This design was run with modified .lib files in place of the original ASAP7 PDK's. Gate delays, capacitances and power were changed (see the excerpt below), so these are not the results of the original ASAP7. The PDK's .lef, .gds and wire RC files are unchanged.

$ cat src/rtl/vpn_frame_builder.sv
// rtl/vpn_frame_builder.sv - store-and-forward packet framer: header, length, payload, optional XOR checksum.
// Checksum word is built only when VPN_FRAME_CHECKSUM_EN is defined.
module vpn_frame_builder #(
    parameter int         MAX_WORDS = 16,
    parameter logic [7:0] SYNC_BYTE = 8'hA5
) (
    input  logic        clk,
    input  logic        rst_n,
    input  logic [15:0] in_data,
    input  logic        in_valid,
    input  logic        in_last,
    output logic        in_ready,
    output logic [15:0] out_data,
    output logic        out_valid,
    input  logic        out_ready,
    output logic        out_sof,
    output logic        out_eof,
    output logic        trunc
);
    localparam int AW = $clog2(MAX_WORDS);
    localparam int CW = AW + 1;
    localparam logic [CW-1:0] MAX_C = CW'(MAX_WORDS);

    typedef enum logic [2:0] {
        IDLE, COLLECT, HDR, LEN, PAY
`ifdef VPN_FRAME_CHECKSUM_EN
        , CSUM
`endif
    } state_t;

    state_t         state_q;
    logic [CW-1:0]  count_q;
    logic [CW-1:0]  rd_q;
    logic [7:0]     seq_q;
    logic [15:0]    out_data_q;
    logic           out_valid_q;
    logic           out_sof_q;
    logic           out_eof_q;
    logic           trunc_q;
    logic           in_ready_q;
    logic [15:0]    mem [MAX_WORDS];
`ifdef VPN_FRAME_CHECKSUM_EN
    logic [15:0]    csum_q;
`endif

    logic          accept;
    logic          xfer;
    logic          closing;
    logic [CW-1:0] count_d;
    logic [AW-1:0] wr_idx;

    always_comb begin
        accept  = in_valid & in_ready_q;
        xfer    = out_valid_q & out_ready;
        count_d = (state_q == IDLE) ? CW'(1) : count_q + 1'b1;
        wr_idx  = (state_q == IDLE) ? '0 : count_q[AW-1:0];
        closing = accept & (in_last | (count_d == MAX_C));
    end

    // Buffer RAM is deliberately not reset; a reset only forgets the count.
    always_ff @(posedge clk) begin
        if (accept) begin
            mem[wr_idx] <= in_data;
        end
    end

    always_ff @(posedge clk) begin
        if (!rst_n) begin
            state_q     <= IDLE;
            count_q     <= '0;
            rd_q        <= '0;
            seq_q       <= '0;
            out_data_q  <= '0;
            out_valid_q <= 1'b0;
            out_sof_q   <= 1'b0;
            out_eof_q   <= 1'b0;
            trunc_q     <= 1'b0;
            in_ready_q  <= 1'b0;
`ifdef VPN_FRAME_CHECKSUM_EN
            csum_q      <= '0;
`endif
        end else begin
            trunc_q <= 1'b0;
            case (state_q)
                IDLE, COLLECT: begin
                    in_ready_q <= ~closing;
                    if (accept) begin
                        count_q <= count_d;
`ifdef VPN_FRAME_CHECKSUM_EN
                        csum_q  <= (state_q == IDLE) ? in_data : (csum_q ^ in_data);
`endif
                        if (closing) begin
                            state_q     <= HDR;
                            out_valid_q <= 1'b1;
                            out_data_q  <= {SYNC_BYTE, seq_q};
                            out_sof_q   <= 1'b1;
                            out_eof_q   <= 1'b0;
                            trunc_q     <= ~in_last;
                        end else begin
                            state_q <= COLLECT;
                        end
                    end
                end
                HDR: if (xfer) begin
                    state_q    <= LEN;
                    out_data_q <= {8'h00, 8'(count_q)};
                    out_sof_q  <= 1'b0;
                end
                LEN: if (xfer) begin
                    state_q    <= PAY;
                    out_data_q <= mem[0];
                    rd_q       <= CW'(1);
`ifndef VPN_FRAME_CHECKSUM_EN
                    out_eof_q  <= (count_q == CW'(1));
`endif
                end
                PAY: if (xfer) begin
                    if (rd_q == count_q) begin
`ifdef VPN_FRAME_CHECKSUM_EN
                        state_q    <= CSUM;
                        out_data_q <= csum_q;
                        out_eof_q  <= 1'b1;
`else
                        state_q     <= IDLE;
                        out_valid_q <= 1'b0;
                        out_data_q  <= '0;
                        out_eof_q   <= 1'b0;
                        in_ready_q  <= 1'b1;
                        seq_q       <= seq_q + 8'd1;
`endif
                    end else begin
                        out_data_q <= mem[rd_q[AW-1:0]];
                        rd_q       <= rd_q + 1'b1;
`ifndef VPN_FRAME_CHECKSUM_EN
                        out_eof_q  <= ((rd_q + 1'b1) == count_q);
`endif
                    end
                end
`ifdef VPN_FRAME_CHECKSUM_EN
                CSUM: if (xfer) begin
                    state_q     <= IDLE;
                    out_valid_q <= 1'b0;
                    out_data_q  <= '0;
                    out_eof_q   <= 1'b0;
                    in_ready_q  <= 1'b1;
                    seq_q       <= seq_q + 8'd1;
                end
`endif
                default: state_q <= IDLE;
            endcase
        end
    end

    assign in_ready  = in_ready_q;
    assign out_data  = out_data_q;
    assign out_valid = out_valid_q;
    assign out_sof   = out_sof_q;
    assign out_eof   = out_eof_q;
    assign trunc     = trunc_q;
endmodule

$ cat config.mk
export PLATFORM = asap7
export DESIGN_NAME = vpn_frame_builder
export DESIGN_NICKNAME = d
export VERILOG_FILES = /design/src/rtl/vpn_frame_builder.sv
export SDC_FILE = /design/constraint.sdc
export NUM_CORES = 1
export LEC_CHECK = 0
export ABC_AREA = 1
export ABC_CLOCK_PERIOD_IN_PS = 788
export BUFFER_PORTS_ARGS = -buffer_cell BUFx2_ASAP7_75t_R
export CAP_MARGIN = 25
export CORE_MARGIN = 1
export CORE_UTILIZATION = 60
export CORNER = TC
export DETAILED_ROUTE_END_ITERATION = 10
export GPL_TIMING_DRIVEN = 0
export PLACE_DENSITY = 0.77
export SYNTH_ARGS = -nofsm -noshare
export SYNTH_HDL_FRONTEND = slang
export SYNTH_SLANG_ARGS = --single-unit
export TC_NLDM_LIB_FILES = /design/modified/asap7sc7p5t_AO_RVT_TT_nldm_211120.lib /design/modified/asap7sc7p5t_INVBUF_RVT_TT_nldm_220122.lib /design/modified/asap7sc7p5t_OA_RVT_TT_nldm_211120.lib /design/modified/asap7sc7p5t_SIMPLE_RVT_TT_nldm_211120.lib /design/modified/asap7sc7p5t_SEQ_RVT_TT_nldm_220123.lib
$ cat constraint.sdc
# times in ps, capacitances in fF
create_clock -name clk -period 788 [get_ports clk]
set_clock_uncertainty 20 [all_clocks]
set_input_delay 78.8 -clock clk [delete_from_list [all_inputs] [get_ports clk]]
set_output_delay 78.8 -clock clk [all_outputs]
set_load 2 [all_outputs]
$ cat asap7_excerpts/config.mk
# From asap7/config.mk (excerpt)
# A value set with ?= is a default, which the design's own settings replace.
export DONT_USE_CELLS          = *x1p*_ASAP7* *xp*_ASAP7*
export DONT_USE_CELLS          += SDF* ICG*
export IO_PLACER_H             ?= M4
export IO_PLACER_V             ?= M5
export MIN_ROUTING_LAYER       ?= M2
export MIN_CLK_ROUTING_LAYER   ?= M4
export MAX_ROUTING_LAYER       ?= M7
$ cat asap7_excerpts/tech.lef
# From asap7/lef/asap7_tech_1x_201209.lef (excerpt)
LAYER M2
  TYPE ROUTING ;
  DIRECTION HORIZONTAL ;
  WIDTH 0.018 ;
  PITCH 0.045 0.036 ;
END M2
LAYER M3
  TYPE ROUTING ;
  DIRECTION VERTICAL ;
  PITCH 0.036 ;
  WIDTH 0.018 ;
END M3
LAYER M4
  TYPE ROUTING ;
  DIRECTION HORIZONTAL ;
  PITCH 0.048 ;
  WIDTH 0.024 ;
END M4
LAYER M5
  TYPE ROUTING ;
  DIRECTION VERTICAL ;
  PITCH 0.048 ;
  WIDTH 0.024 ;
END M5
LAYER M6
  TYPE ROUTING ;
  DIRECTION HORIZONTAL ;
  PITCH 0.064 ;
  WIDTH 0.032 ;
END M6
LAYER M7
  TYPE ROUTING ;
  DIRECTION VERTICAL ;
  PITCH 0.064 ;
  WIDTH 0.032 ;
  TYPE ROUTING ;
  DIRECTION VERTICAL ;
END M7
# From asap7/lef/asap7sc7p5t_28_R_1x_220121a.lef (excerpt)
SITE asap7sc7p5t
  CLASS CORE ;
  SIZE 0.054 BY 0.270 ;
END asap7sc7p5t
$ cat asap7_excerpts/setRC.tcl
# From asap7/setRC.tcl (excerpt)
# Resistance in kohm and capacitance in fF, per um of wire. Final timing uses extracted values instead.
set_layer_rc -layer M2 -resistance 4.62311E-02 -capacitance 1.84542E-01
set_layer_rc -layer M3 -resistance 3.63251E-02 -capacitance 1.53955E-01
set_layer_rc -layer M4 -resistance 2.03083E-02 -capacitance 1.89434E-01
set_layer_rc -layer M5 -resistance 1.93005E-02 -capacitance 1.71593E-01
set_layer_rc -layer M6 -resistance 1.18619E-02 -capacitance 1.76146E-01
set_layer_rc -layer M7 -resistance 1.25311E-02 -capacitance 1.47030E-01
set_wire_rc -signal -resistance 3.23151E-02 -capacitance 1.73323E-01
set_wire_rc -clock -resistance 5.13971E-02 -capacitance 1.44549E-01
$ cat asap7_excerpts/modified/cells.lib
/* modified .lib: these are not the original PDK's values */
/* An excerpt, not the whole library; the values are the modified ones that the flow read. Cells:
   for some kinds of gate, the type with the most total area after synthesis of the first run. Some
   cells of the worst setup path after synthesis of the first run are included. Some of that path's
   arcs have their delay table, with only the index points near the path's slews and loads. Of an
   arc's conditions, only those that set its delay on the path are kept. Further tables are
   examples, with their first few index points only. Units and nominal conditions, the same in each
   file, are given once. Everything else is left out. */
/* /design/modified/asap7sc7p5t_AO_RVT_TT_nldm_211120.lib (modified) */
library (asap7sc7p5t_AO_RVT_TT_nldm_211120) {
  delay_model : table_lookup;
  capacitive_load_unit (1,ff);
  leakage_power_unit : "1pW";
  time_unit : "1ps";
  voltage_unit : "1V";
  input_threshold_pct_fall : 50;
  input_threshold_pct_rise : 50;
  nom_voltage : 0.7;
  output_threshold_pct_fall : 50;
  output_threshold_pct_rise : 50;
  slew_lower_threshold_pct_fall : 10;
  slew_lower_threshold_pct_rise : 10;
  slew_upper_threshold_pct_fall : 90;
  slew_upper_threshold_pct_rise : 90;
  lu_table_template (delay_template_7x7_x1) {
    variable_1 : input_net_transition;
    variable_2 : total_output_net_capacitance;
  }
  cell (AO21x1_ASAP7_75t_R) {
    area : 0.08748;
    leakage_power () {
      value : 74.0131;
    }
    pin (Y) {
      direction : output;
      function : "(A1 * A2) + (B)";
      timing () {
        related_pin : "A1";
        timing_sense : positive_unate;
        timing_type : combinational;
        cell_rise (delay_template_7x7_x1) {
          index_1 ("5, 10, 20");
          index_2 ("0.72, 1.44, 2.88");
          values ( \
            "25.7476, 30.8012, 39.9841", \
            "27.4585, 32.5096, 41.6841", \
            "30.6011, 35.6576, 44.8507" \
          );
        }
      }
    }
    pin (A1) {
      direction : input;
      capacitance : 0.522663;
    }
    pin (A2) {
      direction : input;
      capacitance : 0.535819;
    }
    pin (B) {
      direction : input;
      capacitance : 0.536493;
    }
  }
}
/* /design/modified/asap7sc7p5t_INVBUF_RVT_TT_nldm_220122.lib (modified) */
library (asap7sc7p5t_INVBUF_RVT_TT_nldm_211120) {
  lu_table_template (delay_template_7x7_x1) {
    variable_1 : input_net_transition;
    variable_2 : total_output_net_capacitance;
  }
  cell (BUFx2_ASAP7_75t_R) {
    area : 0.0729;
    leakage_power () {
      value : 100.955;
    }
    pin (Y) {
      direction : output;
      function : "A";
    }
    pin (A) {
      direction : input;
      capacitance : 0.507565;
    }
  }
  cell (BUFx3_ASAP7_75t_R) {
    area : 0.08748;
    pin (Y) {
      direction : output;
      function : "A";
      timing () {
        related_pin : "A";
        timing_sense : positive_unate;
        timing_type : combinational;
        cell_fall (delay_template_7x7_x1) {
          index_1 ("10, 20");
          index_2 ("2.88, 5.76, 11.52, 23.04");
          values ( \
            "31.0553, 36.7286, 46.8043, 65.9773", \
            "36.597, 42.2389, 52.0589, 71.2143" \
          );
        }
      }
    }
    pin (A) {
      direction : input;
      capacitance : 0.59811;
    }
  }
  cell (INVx1_ASAP7_75t_R) {
    area : 0.04374;
    leakage_power () {
      value : 41.4386;
    }
    pin (Y) {
      direction : output;
      function : "!A";
    }
    pin (A) {
      direction : input;
      capacitance : 0.477345;
    }
  }
  cell (INVx2_ASAP7_75t_R) {
    area : 0.05832;
    pin (Y) {
      direction : output;
      function : "!A";
      timing () {
        related_pin : "A";
        timing_sense : negative_unate;
        timing_type : combinational;
        cell_rise (delay_template_7x7_x1) {
          index_1 ("20, 40, 80");
          index_2 ("1.44, 2.88");
          values ( \
            "20.4808, 27.4155", \
            "27.5075, 37.1545", \
            "37.0461, 50.3988" \
          );
        }
      }
    }
    pin (A) {
      direction : input;
      capacitance : 0.918464;
    }
  }
}
/* /design/modified/asap7sc7p5t_OA_RVT_TT_nldm_211120.lib (modified) */
library (asap7sc7p5t_OA_RVT_TT_nldm_211120) {
  lu_table_template (delay_template_7x7_x1) {
    variable_1 : input_net_transition;
    variable_2 : total_output_net_capacitance;
  }
  power_lut_template (power_template_7x7_x1) {
    variable_1 : input_transition_time;
    variable_2 : total_output_net_capacitance;
  }
  cell (OA21x2_ASAP7_75t_R) {
    area : 0.10206;
    pin (Y) {
      direction : output;
      function : "(A1 * B) + (A2 * B)";
      timing () {
        related_pin : "B";
        timing_sense : positive_unate;
        timing_type : combinational;
        when : "(A1 * !A2)";
        cell_rise (delay_template_7x7_x1) {
          index_1 ("20, 40, 80");
          index_2 ("1.44, 2.88, 5.76");
          values ( \
            "31.0359, 35.5501, 43.3992", \
            "36.0331, 40.6022, 48.5201", \
            "43.533, 48.2265, 56.2331" \
          );
        }
      }
    }
    pin (A1) {
      direction : input;
      capacitance : 0.427107;
    }
    pin (A2) {
      direction : input;
      capacitance : 0.450366;
    }
    pin (B) {
      direction : input;
      capacitance : 0.440944;
    }
  }
  cell (OAI21x1_ASAP7_75t_R) {
    area : 0.11664;
    leakage_power () {
      value : 131.68;
    }
    pin (Y) {
      direction : output;
      function : "(!A1 * !A2) + (!B)";
      internal_power () {
        related_pin : "B";
        when : "(!A1 * A2)";
        rise_power (power_template_7x7_x1) {
          index_1 ("5, 10, 20");
          index_2 ("0.72, 1.44, 2.88");
          values ( \
            "0.224411, 0.226821, 0.230694", \
            "0.217874, 0.222239, 0.223826", \
            "0.215033, 0.216309, 0.221342" \
          );
        }
      }
    }
    pin (A1) {
      direction : input;
      capacitance : 0.856548;
    }
    pin (A2) {
      direction : input;
      capacitance : 0.733423;
    }
    pin (B) {
      direction : input;
      capacitance : 0.963031;
    }
  }
}
/* /design/modified/asap7sc7p5t_SIMPLE_RVT_TT_nldm_211120.lib (modified) */
library (asap7sc7p5t_SIMPLE_RVT_TT_nldm_211120) {
  lu_table_template (delay_template_7x7_x1) {
    variable_1 : input_net_transition;
    variable_2 : total_output_net_capacitance;
  }
  power_lut_template (power_template_7x7_x1) {
    variable_1 : input_transition_time;
    variable_2 : total_output_net_capacitance;
  }
  cell (AND2x2_ASAP7_75t_R) {
    area : 0.08748;
    leakage_power () {
      value : 157.275;
    }
    pin (Y) {
      direction : output;
      function : "(A * B)";
      timing () {
        related_pin : "A";
        timing_sense : positive_unate;
        timing_type : combinational;
        cell_rise (delay_template_7x7_x1) {
          index_1 ("5, 10, 20");
          index_2 ("1.44, 2.88");
          values ( \
            "36.4962, 43.226", \
            "38.7711, 45.4807", \
            "43.107, 49.805" \
          );
        }
      }
    }
    pin (A) {
      direction : input;
      capacitance : 0.386661;
    }
    pin (B) {
      direction : input;
      capacitance : 0.421058;
    }
  }
  cell (NAND2x1_ASAP7_75t_R) {
    area : 0.08748;
    leakage_power () {
      value : 61.1278;
    }
    pin (Y) {
      direction : output;
      function : "(!A) + (!B)";
    }
    pin (A) {
      direction : input;
      capacitance : 0.881263;
    }
    pin (B) {
      direction : input;
      capacitance : 0.881395;
    }
  }
  cell (NAND2x2_ASAP7_75t_R) {
    area : 0.1458;
    pin (Y) {
      direction : output;
      function : "(!A) + (!B)";
      timing () {
        related_pin : "A";
        timing_sense : negative_unate;
        timing_type : combinational;
        cell_rise (delay_template_7x7_x1) {
          index_1 ("80, 160, 320");
          index_2 ("1.44, 2.88, 5.76, 11.52");
          values ( \
            "42.7764, 51.3283, 64.8925, 86.3096", \
            "59.529, 70.9354, 89.3833, 119.185", \
            "84.2537, 99.3847, 124.791, 164.876" \
          );
        }
      }
    }
    pin (A) {
      direction : input;
      capacitance : 1.71062;
    }
    pin (B) {
      direction : input;
      capacitance : 1.81517;
    }
  }
  cell (NOR2x1_ASAP7_75t_R) {
    area : 0.08748;
    leakage_power () {
      value : 86.9866;
    }
    pin (Y) {
      direction : output;
      function : "(!A * !B)";
      internal_power () {
        related_pin : "B";
        rise_power (power_template_7x7_x1) {
          index_1 ("5, 10");
          index_2 ("0.72, 1.44");
          values ( \
            "0.164218, 0.167437", \
            "0.159012, 0.163964" \
          );
        }
      }
    }
    pin (A) {
      direction : input;
      capacitance : 1.11151;
    }
    pin (B) {
      direction : input;
      capacitance : 1.12907;
    }
  }
  cell (NOR2x2_ASAP7_75t_R) {
    area : 0.1458;
    pin (Y) {
      direction : output;
      function : "(!A * !B)";
      timing () {
        related_pin : "B";
        timing_sense : negative_unate;
        timing_type : combinational;
        cell_fall (delay_template_7x7_x1) {
          index_1 ("40, 80");
          index_2 ("2.88, 5.76");
          values ( \
            "21.7157, 28.9771", \
            "28.7587, 38.8122" \
          );
        }
      }
    }
    pin (A) {
      direction : input;
      capacitance : 2.14318;
    }
    pin (B) {
      direction : input;
      capacitance : 2.27642;
    }
  }
  cell (OR3x1_ASAP7_75t_R) {
    area : 0.08748;
    leakage_power () {
      value : 58.284;
    }
    pin (Y) {
      direction : output;
      function : "(A) + (B) + (C)";
    }
    pin (A) {
      direction : input;
      capacitance : 0.437717;
    }
    pin (B) {
      direction : input;
      capacitance : 0.409266;
    }
    pin (C) {
      direction : input;
      capacitance : 0.409478;
    }
  }
  cell (OR4x1_ASAP7_75t_R) {
    area : 0.10206;
    pin (Y) {
      direction : output;
      function : "(A) + (B) + (C) + (D)";
      timing () {
        related_pin : "C";
        timing_sense : positive_unate;
        timing_type : combinational;
        cell_fall (delay_template_7x7_x1) {
          index_1 ("10, 20, 40");
          index_2 ("0.72, 1.44, 2.88");
          values ( \
            "41.835, 46.4349, 53.9005", \
            "44.1194, 48.7364, 56.1819", \
            "48.4793, 53.0815, 60.5149" \
          );
        }
      }
    }
    pin (A) {
      direction : input;
      capacitance : 0.441169;
    }
    pin (B) {
      direction : input;
      capacitance : 0.408373;
    }
    pin (C) {
      direction : input;
      capacitance : 0.405355;
    }
    pin (D) {
      direction : input;
      capacitance : 0.419752;
    }
  }
  cell (XOR2x2_ASAP7_75t_R) {
    area : 0.16038;
    leakage_power () {
      value : 236.902;
    }
    pin (Y) {
      direction : output;
      function : "(A * !B) + (!A * B)";
      timing () {
        related_pin : "A";
        timing_sense : positive_unate;
        timing_type : combinational;
        when : "!B";
        cell_rise (delay_template_7x7_x1) {
          index_1 ("5, 10, 20");
          index_2 ("1.44, 2.88, 5.76");
          values ( \
            "27.1009, 31.697, 39.5741", \
            "28.5201, 33.1131, 40.9901", \
            "31.1516, 35.7232, 43.5727" \
          );
        }
      }
    }
    pin (A) {
      direction : input;
      capacitance : 0.95767;
    }
    pin (B) {
      direction : input;
      capacitance : 1.01091;
    }
  }
}
/* /design/modified/asap7sc7p5t_SEQ_RVT_TT_nldm_220123.lib (modified) */
library (asap7sc7p5t_SEQ_RVT_TT_nldm_220123) {
  lu_table_template (delay_template_7x7) {
    variable_1 : input_net_transition;
    variable_2 : total_output_net_capacitance;
  }
  power_lut_template (passive_power_template_7x1) {
    variable_1 : input_transition_time;
  }
  cell (DFFHQNx1_ASAP7_75t_R) {
    area : 0.2916;
    leakage_power () {
      value : 296.361;
    }
    pin (QN) {
      direction : output;
      function : "IQN";
      timing () {
        related_pin : "CLK";
        timing_sense : non_unate;
        timing_type : rising_edge;
        cell_fall (delay_template_7x7) {
          index_1 ("5, 10");
          index_2 ("2.88, 5.76");
          values ( \
            "106.69, 129.182", \
            "109.836, 132.329" \
          );
        }
      }
    }
    pin (CLK) {
      direction : input;
      capacitance : 0.479483;
      internal_power () {
        when : "(!D * !QN)";
        fall_power (passive_power_template_7x1) {
          index_1 ("5, 10, 20");
          values ( \
            "0.453331, 0.45062, 0.44596" \
          );
        }
      }
    }
    pin (D) {
      direction : input;
      capacitance : 0.56441;
    }
    ff (IQN,IQNN) {
      clocked_on : "CLK";
      next_state : "!D";
    }
  }
}
# results with the modified .lib
* Yosys cells after proc, flatten, opt, wreduce, memory -nomap -nowiden *
Memories as Yosys holds them, arrays and structs flattened. A register that Yosys moved wholly into a read port is not among the register bits.
Index checks and enable logic that the tools add are counted.

cells by class
  add/sub/neg operators = 3
  eq/ne operators = 15
  mux-type cells = 40
  bitwise operators = 6
  reduce and logical (&&, ||, !) cells = 17

operators with widths
  cell                                                  number
  two-way mux 16 bit                                    6
  case mux 16 bit (4 select lines)                      1
  two-way mux 5 bit                                     4
  two-way mux 3 bit                                     5
  AND reduction 5 bit                                   3
  two-way mux 1 bit                                     14
  != test 2 bit (second input constant)                 7
  two-way mux 4 bit                                     3
  case mux 3 bit (4 select lines)                       1
  AND reduction 4 bit                                   3
  adder 5 x 1 -> 5 bit (second input constant)          2
  equality test 5 bit                                   2
  case mux 5 bit (2 select lines)                       1
  adder 8 x 1 -> 8 bit (second input constant)          1
  equality test 3 x 2 -> 1 bit (second input constant)  2
  case mux 1 bit (2 select lines)                       3
  AND reduction 3 bit                                   2
  AND reduction 6 bit                                   1
  nonzero test 2 bit                                    3
  equality test 5 x 1 -> 1 bit (second input constant)  1
  equality test 5 bit (second input constant)           1
  nonzero test 4 bit                                    1
  bitwise AND 1 bit                                     3
  equality test 3 x 1 -> 1 bit (second input constant)  1
  9 further kinds                                       10

storage, ports and cells
  flip-flop bits (word level) = 42
  RAM bits = 256
  bits of input ports = 21
  output and inout port bits = 21
  logic and storage cells = 92
  memories kept = 1

memory list
  name  depth  bits a word  rd ports  clocked after Yosys merged registers in  write ports  line  source
  mem   16     16           2         1                                        1            41    logic [15:0] mem [MAX_WORDS];

* Longest topological paths before layout *
Gate-level depths: netlist of the first run.

  depth after elaboration = 8
  gate-level depth with buffers = 11
  gate-level depth less buffers = 9

* Least setup slack after synthesis of the first run *
Ideal clock, no wire load.

  path kind = register to register
  start = register state_q[2]
  end = memory mem[9][10]
  setup time = 36.8 ps
  arrival time = 442.1 ps
  required time = 731.2 ps
  setup slack = 289.1 ps
  cell stages (with the launch flop) = 10
  path buffers = 2
  clock period less this slack = 498.9 ps
  cell sequence = DFFHQNx1 NAND2x2 NOR2x2 INVx2 NAND2x1 OR4x1 BUFx3 BUFx3 NAND2x1 OA21x2

between the ends
  cells in the longest elaborated chain, start to end = 2

ends and longest elaborated chain
  what                      line  source
  start: declaration        31    state_t state_q;
  start signal: assignment  69    state_q <= IDLE;
  start signal: assignment  93    state_q <= HDR;
  start signal: assignment  100   state_q <= COLLECT;
  logical NOT 3 bit         56    wr_idx = (state_q == IDLE) ? '0 : count_q[AW-1:0];
  two-way mux 4 bit         56
  end: declaration          41

Every way passes these cells.

* Final worst setup path of the first run *
  start = register state_q[2]
  end = memory mem[9][2]

Same word-level chain as after synthesis.

* Cells and area after synthesis of the first run, for the excerpt's cell types *
cells by type
  cell              number  total area (sq um)
  DFFHQNx1          302     88.063
  OAI21x1           308     35.925
  NOR2x1            407     35.604
  NAND2x1           173     15.134
  AO21x1            110     9.623
  OA21x2            84      8.573
  INVx1             177     7.742
  BUFx2             92      6.707
  BUFx3             38      3.324
  NOR2x2            16      2.333
  XOR2x2            9       1.443
  OR3x1             16      1.400
  AND2x2            15      1.312
  NAND2x2           5       0.729
  INVx2             9       0.525
  OR4x1             4       0.408
  other types (17)  137     17.248
  all cells         1902    236.094

* Worst setup path after synthesis of the first run, arc by arc *
Ideal clock, no wire load.

start of the path
  path kind = register to register
  clock arrival at the launching flip-flop = 0.0 ps

arc by arc
  cell      timing arc  transitions   input slew (ps)  output load (fF)  cell delay (ps)
  DFFHQNx1  CLK to QN   rise to fall  0.0              4.53              116.4
  NAND2x2   A to Y      fall to rise  82.1             3.72              55.8
  NOR2x2    B to Y      rise to fall  59.5             5.59              33.3
  INVx2     A to Y      fall to rise  36.2             2.28              31.5
  NAND2x1   B to Y      rise to fall  35.7             1.27              22.5
  OR4x1     C to Y      fall to fall  34.1             0.60              46.4
  BUFx3     A to Y      fall to fall  16.0             3.47              35.5
  BUFx3     A to Y      fall to fall  19.0             8.81              46.9
  NAND2x1   B to Y      fall to rise  36.5             0.44              22.6
  OA21x2    B to Y      rise to rise  31.3             0.56              31.1

at the end point
  arrival time = 442.1 ps
  required time = 731.2 ps
  setup slack = 289.1 ps

# results with the modified .lib
==> metrics.txt, run 1 <==
# TYPE chip_impl_metric gauge
chip_impl_info{name="top_usage_layer_grt",value="M2"} 1
chip_impl_info{name="synth.top_cells.by_count",value="NOR2x1_ASAP7_75t_R, OAI21x1_ASAP7_75t_R, DFFHQNx1_ASAP7_75t_R, INVx1_ASAP7_75t_R, NAND2x1_ASAP7_75t_R"} 1
chip_impl_metric{name="timing.setup.tns",unit="ps"} 0
chip_impl_metric{name="clock_transition_at_path_regs",unit="ps"} 23
chip_impl_metric{name="cap_violations",unit=""} 0
chip_impl_metric{name="antenna_cells",unit=""} 0
chip_impl_metric{name="grt_start_max_net_pins",unit=""} 11
chip_impl_info{name="timing.critical_path.max_delay_family",value="simple AND/OR/NAND/NOR gates"} 1
chip_impl_metric{name="detail_route.wl_per_cell",unit="microns"} 2.503
chip_impl_metric{name="power_density",unit="mW/mm^2"} 4453
chip_impl_info{name="cp_cell_sequence",value="NAND2x2 > NOR2x2 > INVx2 > NAND2x1 > OR4x1 > BUFx3 > BUFx3 > NAND2x1 > OA21x2 > BUFx2"} 1
chip_impl_metric{name="final_max_slew_viol_count",unit=""} 0
chip_impl_metric{name="drive_gt1_frac",unit=""} 0.2174
chip_impl_metric{name="clock_h_tree_levels",unit=""} 2
chip_impl_metric{name="post_cts_hold_buffer_count",unit=""} 62
chip_impl_metric{name="timing_worst_slew_pin_value",unit="ps"} 220.0
chip_impl_metric{name="fp-row-count",unit=""} 73
chip_impl_metric{name="post-cts-setup-buffer-count",unit=""} 0
chip_impl_metric{name="worstPathMaxFanout",unit=""} 10
chip_impl_metric{name="clock.fmax",unit="GHz"} 1.746
chip_impl_info{name="critical_path_cell_with_the_highest_stage_delay",value="DFFHQNx1_ASAP7_75t_R"} 1
chip_impl_info{name="most_frequent_cell_after_synthesis",value="NOR2x1_ASAP7_75t_R"} 1
chip_impl_metric{name="cts.sink_count",unit=""} 302
chip_impl_info{name="cts-root-buf",value="BUFx4_ASAP7_75t_R"} 1
chip_impl_metric{name="detailedRoute.firstPassIterationCount",unit=""} 4
chip_impl_metric{name="number_of_design_rule_violations_left_after_detail_routing",unit=""} 0
chip_impl_metric{name="cp.buffers_inverters",unit=""} 4
chip_impl_info{name="holdCritPathClass",value="in2reg"} 1
chip_impl_metric{name="worst-endpoint-arrival",unit="ps"} 692
chip_impl_metric{name="grt.overflow.total",unit=""} 0
chip_impl_metric{name="floorplan.initialDensity",unit=""} 0.6061
chip_impl_metric{name="cts_buf_count",unit=""} 40
chip_impl_metric{name="core-area",unit="sq um"} 389.5
chip_impl_metric{name="cp_slowest_stage_delay",unit="ps"} 133
chip_impl_metric{name="height_of_the_die",unit="microns"} 21.84
chip_impl_metric{name="synthToLayoutAreaGrowth",unit="%"} 8.405
chip_impl_metric{name="detail-route-antenna-nets",unit=""} 0
chip_impl_metric{name="total_leakage_power",unit="uW"} 0.2460
chip_impl_metric{name="netlist_instances",unit=""} 1902
chip_impl_metric{name="postSynthAreaPerCell",unit="sq um"} 0.1241
chip_impl_metric{name="boundaryPins",unit=""} 42
chip_impl_metric{name="grt_usage",unit=""} 0.1405
chip_impl_metric{name="rrSetupSlack",unit="ps"} 215
chip_impl_metric{name="m4_layer_usage_reported_by_global_route",unit=""} 0.03524
chip_impl_metric{name="synth_fp_nets",unit=""} 1923
chip_impl_metric{name="ys_seq_area_frac",unit=""} 0.3730
chip_impl_metric{name="synth_area",unit="sq um"} 236.1
chip_impl_metric{name="portBuffers",unit=""} 28
chip_impl_metric{name="detailed_place_hpwl",unit="mm"} 4.180
chip_impl_metric{name="cts_resized",unit=""} 0
chip_impl_metric{name="irDropWorstVdd",unit="uV"} 1791
chip_impl_info{name="synth_area_leader_cell",value="DFFHQNx1_ASAP7_75t_R"} 1
chip_impl_metric{name="chipWidth",unit="microns"} 21.84
chip_impl_metric{name="num-nets-final",unit=""} 2059
chip_impl_metric{name="final_min_period_over_clock_period",unit=""} 0.7268
chip_impl_metric{name="clock_tree.buffer_depth",unit=""} 3
chip_impl_metric{name="synth_seq_cells",unit=""} 302
chip_impl_metric{name="routed_vias_inst",unit=""} 7.388
chip_impl_metric{name="dr.first_iter.drc_count",unit=""} 217
chip_impl_metric{name="finish.utilization",unit=""} 0.6570
chip_impl_metric{name="final_period_minus_worst_setup_slack",unit="ps"} 572.8
chip_impl_metric{name="worst-endpoint-required",unit="ps"} 907
chip_impl_metric{name="grt_first_pass_wirelength",unit="mm"} 8.352
chip_impl_metric{name="ys_async_sr_fraction",unit=""} 0
chip_impl_metric{name="grt.m2_usage",unit=""} 0.3333
chip_impl_metric{name="clk_latency",unit="ps"} 163
chip_impl_info{name="cts_tree",value="done"} 1
chip_impl_info{name="synth_ff_type",value="DFFHQNx1_ASAP7_75t_R"} 1
chip_impl_info{name="worst_setup_path_end_kind",value="register"} 1
chip_impl_info{name="critical_path_class",value="reg2reg"} 1
chip_impl_metric{name="floorplan.die_area",unit="sq um"} 476.8
chip_impl_metric{name="vias",unit=""} 16310
chip_impl_metric{name="finalPower",unit="uW"} 1140
chip_impl_metric{name="rr_worst_depth",unit=""} 10
chip_impl_metric{name="postRouteWirelength",unit="mm"} 5.525
chip_impl_metric{name="m3_usage",unit=""} 0.2928
chip_impl_metric{name="finalHoldViolations",unit=""} 0
chip_impl_metric{name="dp_worst_setup_slack",unit="ps"} 235.3
chip_impl_metric{name="final_setup_violation_count",unit=""} 0
chip_impl_metric{name="synthDominantCellAreaShare",unit=""} 0.3730
chip_impl_metric{name="hold_depth",unit=""} 5
chip_impl_metric{name="cp_num_cells",unit=""} 10
chip_impl_info{name="start_kind",value="register"} 1
chip_impl_metric{name="max_slew_headroom_at_the_worst_pin",unit=""} 0.3125
chip_impl_metric{name="final.setup.worst_slack",unit="ps"} 215.2
chip_impl_metric{name="yosysWarnings",unit=""} 1
chip_impl_info{name="synth.area.top_cells",value="DFFHQNx1_ASAP7_75t_R, OAI21x1_ASAP7_75t_R, NOR2x1_ASAP7_75t_R, NAND2x1_ASAP7_75t_R, AO21x1_ASAP7_75t_R"} 1
chip_impl_metric{name="gpl.final_weighted_congestion",unit=""} 0.6029
chip_impl_metric{name="synth.lib_cells_used.distinct",unit=""} 33
chip_impl_info{name="status",value="finished, final reports clean"} 1
chip_impl_metric{name="number_of_global_route_vias_before_repair",unit=""} 14780
chip_impl_info{name="unrepaired_setup_endpoints_after_global_routing",value="no"} 1
[power by group]
part / internal [uW] / switching, uW / leakage (uW)
Clock: 213 / 165 / 0.00835
Combinational: 108 / 188 / 0.153
Sequential: 431 / 33.6 / 0.0845
[worst register-to-register path, stage by stage, from the launching register on]
cell,delay [ps]
DFFHQNx1_ASAP7_75t_R,133
NAND2x2_ASAP7_75t_R,62
NOR2x2_ASAP7_75t_R,39
INVx2_ASAP7_75t_R,38
NAND2x1_ASAP7_75t_R,26
OR4x1_ASAP7_75t_R,48
BUFx3_ASAP7_75t_R,39
BUFx3_ASAP7_75t_R,59
NAND2x1_ASAP7_75t_R,30
OA21x2_ASAP7_75t_R,32
BUFx2_ASAP7_75t_R,27
[final cells by class]
type | count | area [sq um]
fill | 2157 | 133.6
multi-input combinational | 1264 | 127.1
sequential | 302 | 88.06
buffer | 145 | 12.22
inverter | 191 | 8.675
clock buffer | 49 | 7.800
timing repair buffer | 94 | 6.853
tap | 146 | 4.257
clock inverter | 16 | 0.9331
[metrics by stage]
step | area [sq um] | hold slack [ps] | cells
final | 255.9 | 7.448 | 2207
after global placement | 242.4 | 71.42 | 2076
after floorplan | 236.1 | 67.18 | 1902
after global routing | 255.9 | 0.09595 | 2207
after CTS | 255.6 | 0.5475 | 2203
after detailed placement | 242.4 | 72.43 | 2076
[cell usage in the layout, fill, tap and decap left out, drive strengths merged]
cell type  netlist  routed
OA22             1       1
OR3             17      17
OR5              1       1
INV            191     207
OAI21          308     308
OA21            84      84
NOR2           423     423
BUF            145     288
AOI21           76      76
NAND3            7       7
AND4             1       1
OR4              4       4
AO21           113     113
XNOR2            3       3
XOR2             9       9
NOR3            18      18
AND3             3       3
DFFHQN         302     302
NAND2          178     178
AND2            15      15
OR2              3       3
[final timing paths]
path / startpoint / endpoint
worst max-delay path: state_q[2] / mem[9][2]
worst max register to register: state_q[2] / mem[9][2]
worst min register to register: mem[13][7] / mem[13][7]
worst min-delay path: in_data[15] / mem[0][15]
[routing by layer]
layer / vias up / routed length, microns
M5: 0 / 101
M7: - / 0
M1: 6304 / -
M3: 936 / 2748
M6: 0 / 0
M4: 96 / 596
M2: 8970 / 2079
[sequential cells by signal (all words and copies together), names as in the netlist, named ones only]
signal	count
seq_q	8
mem	256
out_data	16
count_q	5
out_eof	1
rd_q	5
trunc	1
out_sof	1
in_ready	1
state_q	3
out_valid	1
[cells by family after synthesis]
group	synth area share
xor+xnor	0.008152
buf+inv	0.08850
simple gates	0.2617
flops	0.3730
compound gates	0.2687
Power figures use the tool's default switching activity.
==> run 2: changes to the inputs <==
--- a/config.mk
+++ b/config.mk
@@ -6,11 +6,11 @@
 export NUM_CORES = 1
 export LEC_CHECK = 0
 export ABC_AREA = 1
-export ABC_CLOCK_PERIOD_IN_PS = 788
+export ABC_CLOCK_PERIOD_IN_PS = 510
 export BUFFER_PORTS_ARGS = -buffer_cell BUFx2_ASAP7_75t_R
 export CAP_MARGIN = 25
 export CORE_MARGIN = 1
-export CORE_UTILIZATION = 60
+export CORE_UTILIZATION = 57
 export CORNER = TC
 export DETAILED_ROUTE_END_ITERATION = 10
 export GPL_TIMING_DRIVEN = 0
==> constraint.sdc (replaced) <==
# times in ps, capacitances in fF
create_clock -name clk -period 510 [get_ports clk]
set_clock_uncertainty 20 [all_clocks]
set_input_delay 51 -clock clk [delete_from_list [all_inputs] [get_ports clk]]
set_output_delay 51 -clock clk [all_outputs]
set_load 2 [all_outputs]
# results with the modified .lib
==> metrics.txt, run 2 (synthesis gave the netlist of run 1 again) <==
# TYPE chip_impl_metric gauge
chip_impl_metric{name="synthToLayoutAreaGrowth",unit="%"} 12.03
chip_impl_metric{name="cts_buf_count",unit=""} 39
chip_impl_metric{name="finalHoldViolations",unit=""} 0
chip_impl_metric{name="clock_h_tree_levels",unit=""} 2
chip_impl_metric{name="final_min_period_over_clock_period",unit=""} 1.005
chip_impl_metric{name="detailed_place_hpwl",unit="mm"} 4.155
chip_impl_info{name="mostFrequentLayoutCell",value="NOR2x1_ASAP7_75t_R"} 1
chip_impl_metric{name="core-area",unit="sq um"} 411.2
chip_impl_info{name="failed_checks",value="setup timing"} 1
chip_impl_metric{name="antenna_cells",unit=""} 0
chip_impl_metric{name="power_density",unit="mW/mm^2"} 6665
chip_impl_metric{name="final_period_minus_worst_setup_slack",unit="ps"} 512.8
chip_impl_info{name="register_name_with_the_most_flops",value="mem"} 1
chip_impl_metric{name="proportion_of_power_drawn_by_the_clock_network",unit=""} 0.315
chip_impl_metric{name="grt_usage",unit=""} 0.1342
chip_impl_metric{name="gpl.final_weighted_congestion",unit=""} 0.5994
chip_impl_metric{name="total_leakage_power",unit="uW"} 0.2624
chip_impl_info{name="cts-root-buf",value="BUFx4_ASAP7_75t_R"} 1
chip_impl_metric{name="post_place_instance_area",unit="sq um"} 242.5
chip_impl_metric{name="fp-row-count",unit=""} 75
chip_impl_metric{name="final_setup_violation_count",unit=""} 5
chip_impl_metric{name="vias",unit=""} 16700
chip_impl_metric{name="comb_power_share",unit=""} 0.279
chip_impl_info{name="final_cell_mix",value="NOR2x1_ASAP7_75t_R, OAI21x1_ASAP7_75t_R, DFFHQNx1_ASAP7_75t_R"} 1
chip_impl_info{name="status",value="complete, but fails checks"} 1
chip_impl_metric{name="timing.setup.tns",unit="ps"} -12.35
chip_impl_metric{name="chipWidth",unit="microns"} 22.35
chip_impl_metric{name="detail-route-antenna-nets",unit=""} 0
chip_impl_metric{name="fin_area",unit="sq um"} 264.5
chip_impl_metric{name="dr.first_iter.drc_count",unit=""} 230
chip_impl_metric{name="detailedRoute.firstPassIterationCount",unit=""} 4
chip_impl_metric{name="postRouteWirelength",unit="mm"} 5.687
chip_impl_info{name="unrepaired_setup_endpoints_after_global_routing",value="yes"} 1
chip_impl_metric{name="grt.overflow.total",unit=""} 0
chip_impl_metric{name="clk_latency",unit="ps"} 164
chip_impl_metric{name="clock_transition_at_path_regs",unit="ps"} 23
chip_impl_metric{name="final.setup.worst_slack",unit="ps"} -2.768
chip_impl_metric{name="max_slew_headroom_at_the_worst_pin",unit=""} 0.3359
chip_impl_metric{name="worst-endpoint-arrival",unit="ps"} 627
chip_impl_metric{name="clock_tree.buffer_depth",unit=""} 3
chip_impl_metric{name="floorplan.die_area",unit="sq um"} 499.6
chip_impl_metric{name="routed_vias_inst",unit=""} 7.386
chip_impl_metric{name="worst-endpoint-required",unit="ps"} 625
chip_impl_metric{name="drive_gt1_frac",unit=""} 0.2387
chip_impl_metric{name="dp_worst_setup_slack",unit="ps"} -41.75
chip_impl_metric{name="portBuffers",unit=""} 28
chip_impl_metric{name="clock.fmax",unit="GHz"} 1.950
chip_impl_metric{name="finalPower",unit="uW"} 1763
chip_impl_metric{name="cell_internal_power",unit="uW"} 1155
chip_impl_info{name="critical_path_class",value="reg2reg"} 1
chip_impl_metric{name="irDropWorstVdd",unit="uV"} 3477
chip_impl_info{name="start_kind",value="register"} 1
chip_impl_metric{name="boundaryPins",unit=""} 42
chip_impl_metric{name="cts.sink_count",unit=""} 302
chip_impl_metric{name="net-switching-power",unit="uW"} 607.1
chip_impl_metric{name="power_switching_share",unit=""} 0.3444
chip_impl_info{name="holdCritPathClass",value="in2reg"} 1
chip_impl_metric{name="grt_start_max_net_pins",unit=""} 12
chip_impl_metric{name="final_max_slew_viol_count",unit=""} 0
chip_impl_metric{name="fillers",unit=""} 2075
chip_impl_metric{name="timing_worst_slew_pin_value",unit="ps"} 212.5
chip_impl_metric{name="seqPwrFrac",unit=""} 0.407
chip_impl_metric{name="number_of_design_rule_violations_left_after_detail_routing",unit=""} 0
chip_impl_metric{name="timing.hold.ws",unit="ps"} 7.290
chip_impl_metric{name="cap_violations",unit=""} 0
chip_impl_metric{name="num-nets-final",unit=""} 2105
chip_impl_metric{name="height_of_the_die",unit="microns"} 22.35
chip_impl_metric{name="detail_route.wl_per_cell",unit="microns"} 2.515
chip_impl_info{name="cts_tree",value="done"} 1
chip_impl_metric{name="number_of_global_route_vias_before_repair",unit=""} 14860
chip_impl_metric{name="grt_first_pass_wirelength",unit="mm"} 8.371
chip_impl_metric{name="worstPathMaxFanout",unit=""} 7
chip_impl_metric{name="max_ffs_per_register",unit=""} 256
chip_impl_info{name="worst_setup_path_end_kind",value="register"} 1
chip_impl_metric{name="floorplan.initialDensity",unit=""} 0.5742
-- run 2: layout make-up --
type	count	area, sq um	area share
sequential	302	88.08	0.3330
multi-input combinational	1265	127.9	0.4834
inverter	191	8.835	0.03340
buffer	140	15.48	0.05854
tap	150	4.374	0.01654
clock buffer	43	6.984	0.02640
timing repair inverter	1	0.08748	0.0003307
clock inverter	25	1.225	0.004630
timing repair buffer	144	11.58	0.04377
-- run 2: worst max-delay path: stages, from the launching register on --
cell and delay (ps):
DFFHQNx1_ASAP7_75t_R 130, NAND2x2_ASAP7_75t_R 63, NOR2x2_ASAP7_75t_R 31, AO21x1_ASAP7_75t_R 45, INVx2_ASAP7_75t_R 31, OR3x1_ASAP7_75t_R 34
BUFx6f_ASAP7_75t_R 44, BUFx12f_ASAP7_75t_R 36, NOR2x1_ASAP7_75t_R 16, AOI21x1_ASAP7_75t_R 26
-- run 2: through the flow --
step | utilization | instances
6_report | 0.6433 | 2261
5_1_grt | 0.6433 | 2261
4_1_cts | 0.6303 | 2232
3_5_place_dp | 0.5898 | 2080
3_3_place_gp | 0.5898 | 2080
2_1_floorplan | - | 1902
-- run 2: timing repair --
action,in CTS,in global routing
resized for setup,69,67
gates cloned,4,7
pin swaps,6,8
hold buffers,76,0
hold endpoints to repair,259,0
setup endpoints to repair,244,260
setup buffers,6,26
-- run 2: power by group through the flow --
stage | Combinational [uW] | Clock (uW) | Sequential [uW]
final | 491 | 555 | 717
after global routing | 517 | 580 | 721
after CTS | 470 | 554 | 717
after detailed placement | 446 | 0 | 742
after global placement | 441 | 0 | 741
after floorplan | 381 | 0 | 734
-- run 2: path summary, 6_finish.rpt --
path | startpoint | to | slack (ps) | cells past startpoint
worst min register to register | mem[5][13] | mem[5][13] | 72 | 1
worst min-delay path | in_data[3] | mem[10][3] | 7 | 5
worst max-delay path | state_q[1] | mem[12][6] | -3 | 9
worst max register to register | state_q[1] | mem[12][6] | -3 | 9
-- run 2: per-layer routing --
| metal | vias up | track usage | routed length [microns] |
|---|---|---|---|
| M3 | 1056 | 0.2764 | 2815 |
| M4 | 104 | 0.02866 | 633 |
| M5 | 8 | 0.02544 | 114 |
| M6 | 0 | 0 | 10 |
| M1 | 6401 | - | - |
| M7 | - | 0 | 0 |
| M2 | 9130 | 0.3215 | 2114 |
==> run 3: changes to the inputs <==
--- a/config.mk
+++ b/config.mk
@@ -13,7 +13,6 @@
 export CORE_UTILIZATION = 57
 export CORNER = TC
 export DETAILED_ROUTE_END_ITERATION = 10
-export GPL_TIMING_DRIVEN = 0
 export PLACE_DENSITY = 0.77
 export SYNTH_ARGS = -nofsm -noshare
 export SYNTH_HDL_FRONTEND = slang
# results with the modified .lib
==> metrics.txt, run 3 (synthesis gave the netlist of run 1 again) <==
# TYPE chip_impl_metric gauge
chip_impl_info{name="status",value="complete, but fails checks"} 1
chip_impl_info{name="failed_checks",value="setup timing"} 1
chip_impl_metric{name="detail_route.wl_per_cell",unit="microns"} 2.197
chip_impl_metric{name="dr.first_iter.drc_count",unit=""} 229
chip_impl_metric{name="worst-endpoint-required",unit="ps"} 623
chip_impl_info{name="min_to",value="state_q[0]"} 1
chip_impl_metric{name="timing.setup.tns",unit="ps"} -1.626
chip_impl_metric{name="final_max_slew_viol_count",unit=""} 0
chip_impl_metric{name="clock.fmax",unit="GHz"} 1.955
chip_impl_info{name="final_cell_mix",value="NOR2x1_ASAP7_75t_R, OAI21x1_ASAP7_75t_R, DFFHQNx1_ASAP7_75t_R"} 1
chip_impl_metric{name="irDropWorstVdd",unit="uV"} 3144
chip_impl_metric{name="final_setup_violation_count",unit=""} 1
chip_impl_metric{name="boundaryPins",unit=""} 42
chip_impl_metric{name="power_density",unit="mW/mm^2"} 6939
chip_impl_metric{name="routed_vias_inst",unit=""} 7.254
chip_impl_metric{name="grt_first_pass_wirelength",unit="mm"} 7.594
chip_impl_metric{name="postRouteWirelength",unit="mm"} 4.820
chip_impl_metric{name="num-nets-final",unit=""} 2038
chip_impl_metric{name="cts_buf_count",unit=""} 40
chip_impl_info{name="worst_setup_path_end_kind",value="register"} 1
chip_impl_metric{name="core-area",unit="sq um"} 411.2
chip_impl_metric{name="max_slew_headroom_at_the_worst_pin",unit=""} 0.3260
chip_impl_metric{name="cts.sink_count",unit=""} 302
chip_impl_info{name="top_usage_layer_grt",value="M2"} 1
chip_impl_metric{name="detail-route-antenna-nets",unit=""} 0
chip_impl_metric{name="rrSetupSlack",unit="ps"} -2
chip_impl_metric{name="grt_usage",unit=""} 0.1168
chip_impl_metric{name="finalPower",unit="uW"} 1796
chip_impl_metric{name="total_leakage_power",unit="uW"} 0.2538
chip_impl_info{name="mostFrequentLayoutCell",value="NOR2x1_ASAP7_75t_R"} 1
chip_impl_info{name="cp_cell_sequence",value="NAND2x2 > NOR2x1 > OR3x1 > OR4x1 > BUFx6f > NAND2x1 > OA21x2"} 1
chip_impl_metric{name="number_of_global_route_vias_before_repair",unit=""} 14360
chip_impl_metric{name="detailed_place_hpwl",unit="mm"} 3.360
chip_impl_metric{name="m4_layer_usage_reported_by_global_route",unit=""} 0.02658
chip_impl_metric{name="detailedRoute.firstPassIterationCount",unit=""} 6
chip_impl_info{name="unrepaired_setup_endpoints_after_global_routing",value="yes"} 1
chip_impl_metric{name="final_period_minus_worst_setup_slack",unit="ps"} 511.6
chip_impl_metric{name="floorplan.die_area",unit="sq um"} 499.6
chip_impl_metric{name="wl_m3",unit="mm"} 2.239
chip_impl_info{name="rr_endpoint",value="mem[9][13]"} 1
chip_impl_metric{name="grt_start_max_net_pins",unit=""} 33
chip_impl_metric{name="clock_h_tree_levels",unit=""} 2
chip_impl_metric{name="finish.utilization",unit=""} 0.6295
chip_impl_info{name="critical_path_cell_with_the_highest_stage_delay",value="DFFHQNx1_ASAP7_75t_R"} 1
chip_impl_metric{name="chipWidth",unit="microns"} 22.35
chip_impl_metric{name="dp_worst_setup_slack",unit="ps"} 2.223
chip_impl_metric{name="drive_gt1_frac",unit=""} 0.2153
chip_impl_metric{name="layoutNonFillerInstCount",unit=""} 2194
chip_impl_metric{name="clk_latency",unit="ps"} 159
chip_impl_metric{name="antenna_cells",unit=""} 0
chip_impl_metric{name="number_of_design_rule_violations_left_after_detail_routing",unit=""} 0
chip_impl_metric{name="grt.overflow.total",unit=""} 0
chip_impl_metric{name="final_min_period_over_clock_period",unit=""} 1.003
chip_impl_info{name="start_kind",value="register"} 1
chip_impl_info{name="hold_path.startpoint",value="in_last"} 1
chip_impl_metric{name="rr_worst_depth",unit=""} 7
chip_impl_metric{name="gpl.final_weighted_congestion",unit=""} 0.5779
chip_impl_info{name="cts_tree",value="done"} 1
chip_impl_info{name="r2r_start",value="state_q[1]"} 1
chip_impl_metric{name="m3_usage",unit=""} 0.2243
chip_impl_metric{name="final.setup.worst_slack",unit="ps"} -1.626
chip_impl_metric{name="finalHoldViolations",unit=""} 0
chip_impl_metric{name="fp-row-count",unit=""} 75
chip_impl_metric{name="grt.m2_usage",unit=""} 0.3013
chip_impl_metric{name="clock_transition_at_path_regs",unit="ps"} 23
chip_impl_metric{name="portBuffers",unit=""} 41
chip_impl_metric{name="cap_violations",unit=""} 0
chip_impl_metric{name="worstPathMaxFanout",unit=""} 22
chip_impl_metric{name="route.m4.wl",unit="microns"} 534
chip_impl_info{name="critical_path_class",value="reg2reg"} 1
chip_impl_metric{name="m2Wirelength",unit="mm"} 1.964
chip_impl_metric{name="floorplan.initialDensity",unit=""} 0.5742
chip_impl_metric{name="dp_cells",unit=""} 2046
chip_impl_metric{name="max_ffs_per_register",unit=""} 256
chip_impl_metric{name="hold_depth",unit=""} 7
chip_impl_metric{name="synthToLayoutAreaGrowth",unit="%"} 9.634
chip_impl_metric{name="clock_tree.buffer_depth",unit=""} 3
chip_impl_metric{name="cp_slowest_stage_delay",unit="ps"} 127
chip_impl_metric{name="timing_worst_slew_pin_value",unit="ps"} 215.7
chip_impl_metric{name="vias",unit=""} 15920
chip_impl_info{name="register_name_with_the_most_flops",value="mem"} 1
chip_impl_metric{name="worst-endpoint-arrival",unit="ps"} 625
chip_impl_info{name="holdCritPathClass",value="in2reg"} 1
chip_impl_metric{name="height_of_the_die",unit="microns"} 22.35
chip_impl_info{name="cts-root-buf",value="BUFx4_ASAP7_75t_R"} 1
-- run 3: area by class of cell --
type | count | area (sq um)
tap | 150 | 4.374
multi-input combinational | 1265 | 127.3
timing repair buffer | 217 | 20.59
clock buffer | 55 | 8.442
fill | 2142 | 152.3
clock inverter | 14 | 1.050
inverter | 191 | 8.981
sequential | 302 | 88.15
-- run 3: worst max-delay path: cells and delay by family, from the launching register on --
family | cells | cell delay, ps
buf+inv | 1 | 53
simple gates | 5 | 244
flops | 1 | 127
compound gates | 1 | 33
-- run 3: through the flow --
| step | area [sq um] | hold slack [ps] |
|---|---|---|
| 4_1_cts | 257.4 | 2.100 |
| 2_1_floorplan | 236.1 | 39.38 |
| 5_1_grt | 258.8 | 2.286 |
| 6_report | 258.8 | 9.983 |
| 3_3_place_gp | 242.7 | 71.35 |
| 3_5_place_dp | 242.7 | 72.25 |
-- run 3: worst max-delay path by stage --
stage          startpoint          end  slack, ps  depth (start not counted)
2_1_floorplan  state_q[2]   mem[9][10]         11                          9
3_3_place_gp     register  out_data[4]        0.8                          9
3_5_place_dp     register  out_data[4]          2                          9
4_1_cts          register  out_data[1]          4                          9
5_1_grt        state_q[1]   state_q[1]         -6                          9
6_report       state_q[1]   mem[9][13]         -2                          7
-- run 3: what timing repair did --
action                                 CTS  global route
gates resized for setup                  0            18
pin swaps                                0             3
endpoints found under the hold margin  248             0
setup endpoints to repair                6            69
cloned                                   0             2
setup buffers                            1             6
hold buffers                            70             0
-- run 3: power by group --
part           switching [uW]  internal (uW)  total, uW  leakage, uW
Sequential               48.6            666        714       0.0849
Clock                     260            348        608      0.00883
Combinational             301            172        473        0.160
-- run 3: layer usage --
| metal | vias up | part of all wire |
|---|---|---|
| M3 | 879 | 0.46 |
| M1 | 6267 | - |
| M6 | 0 | 0 |
| M2 | 8692 | 0.41 |
| M4 | 78 | 0.11 |
| M5 | 0 | 0.017 |
| M7 | - | 0 |
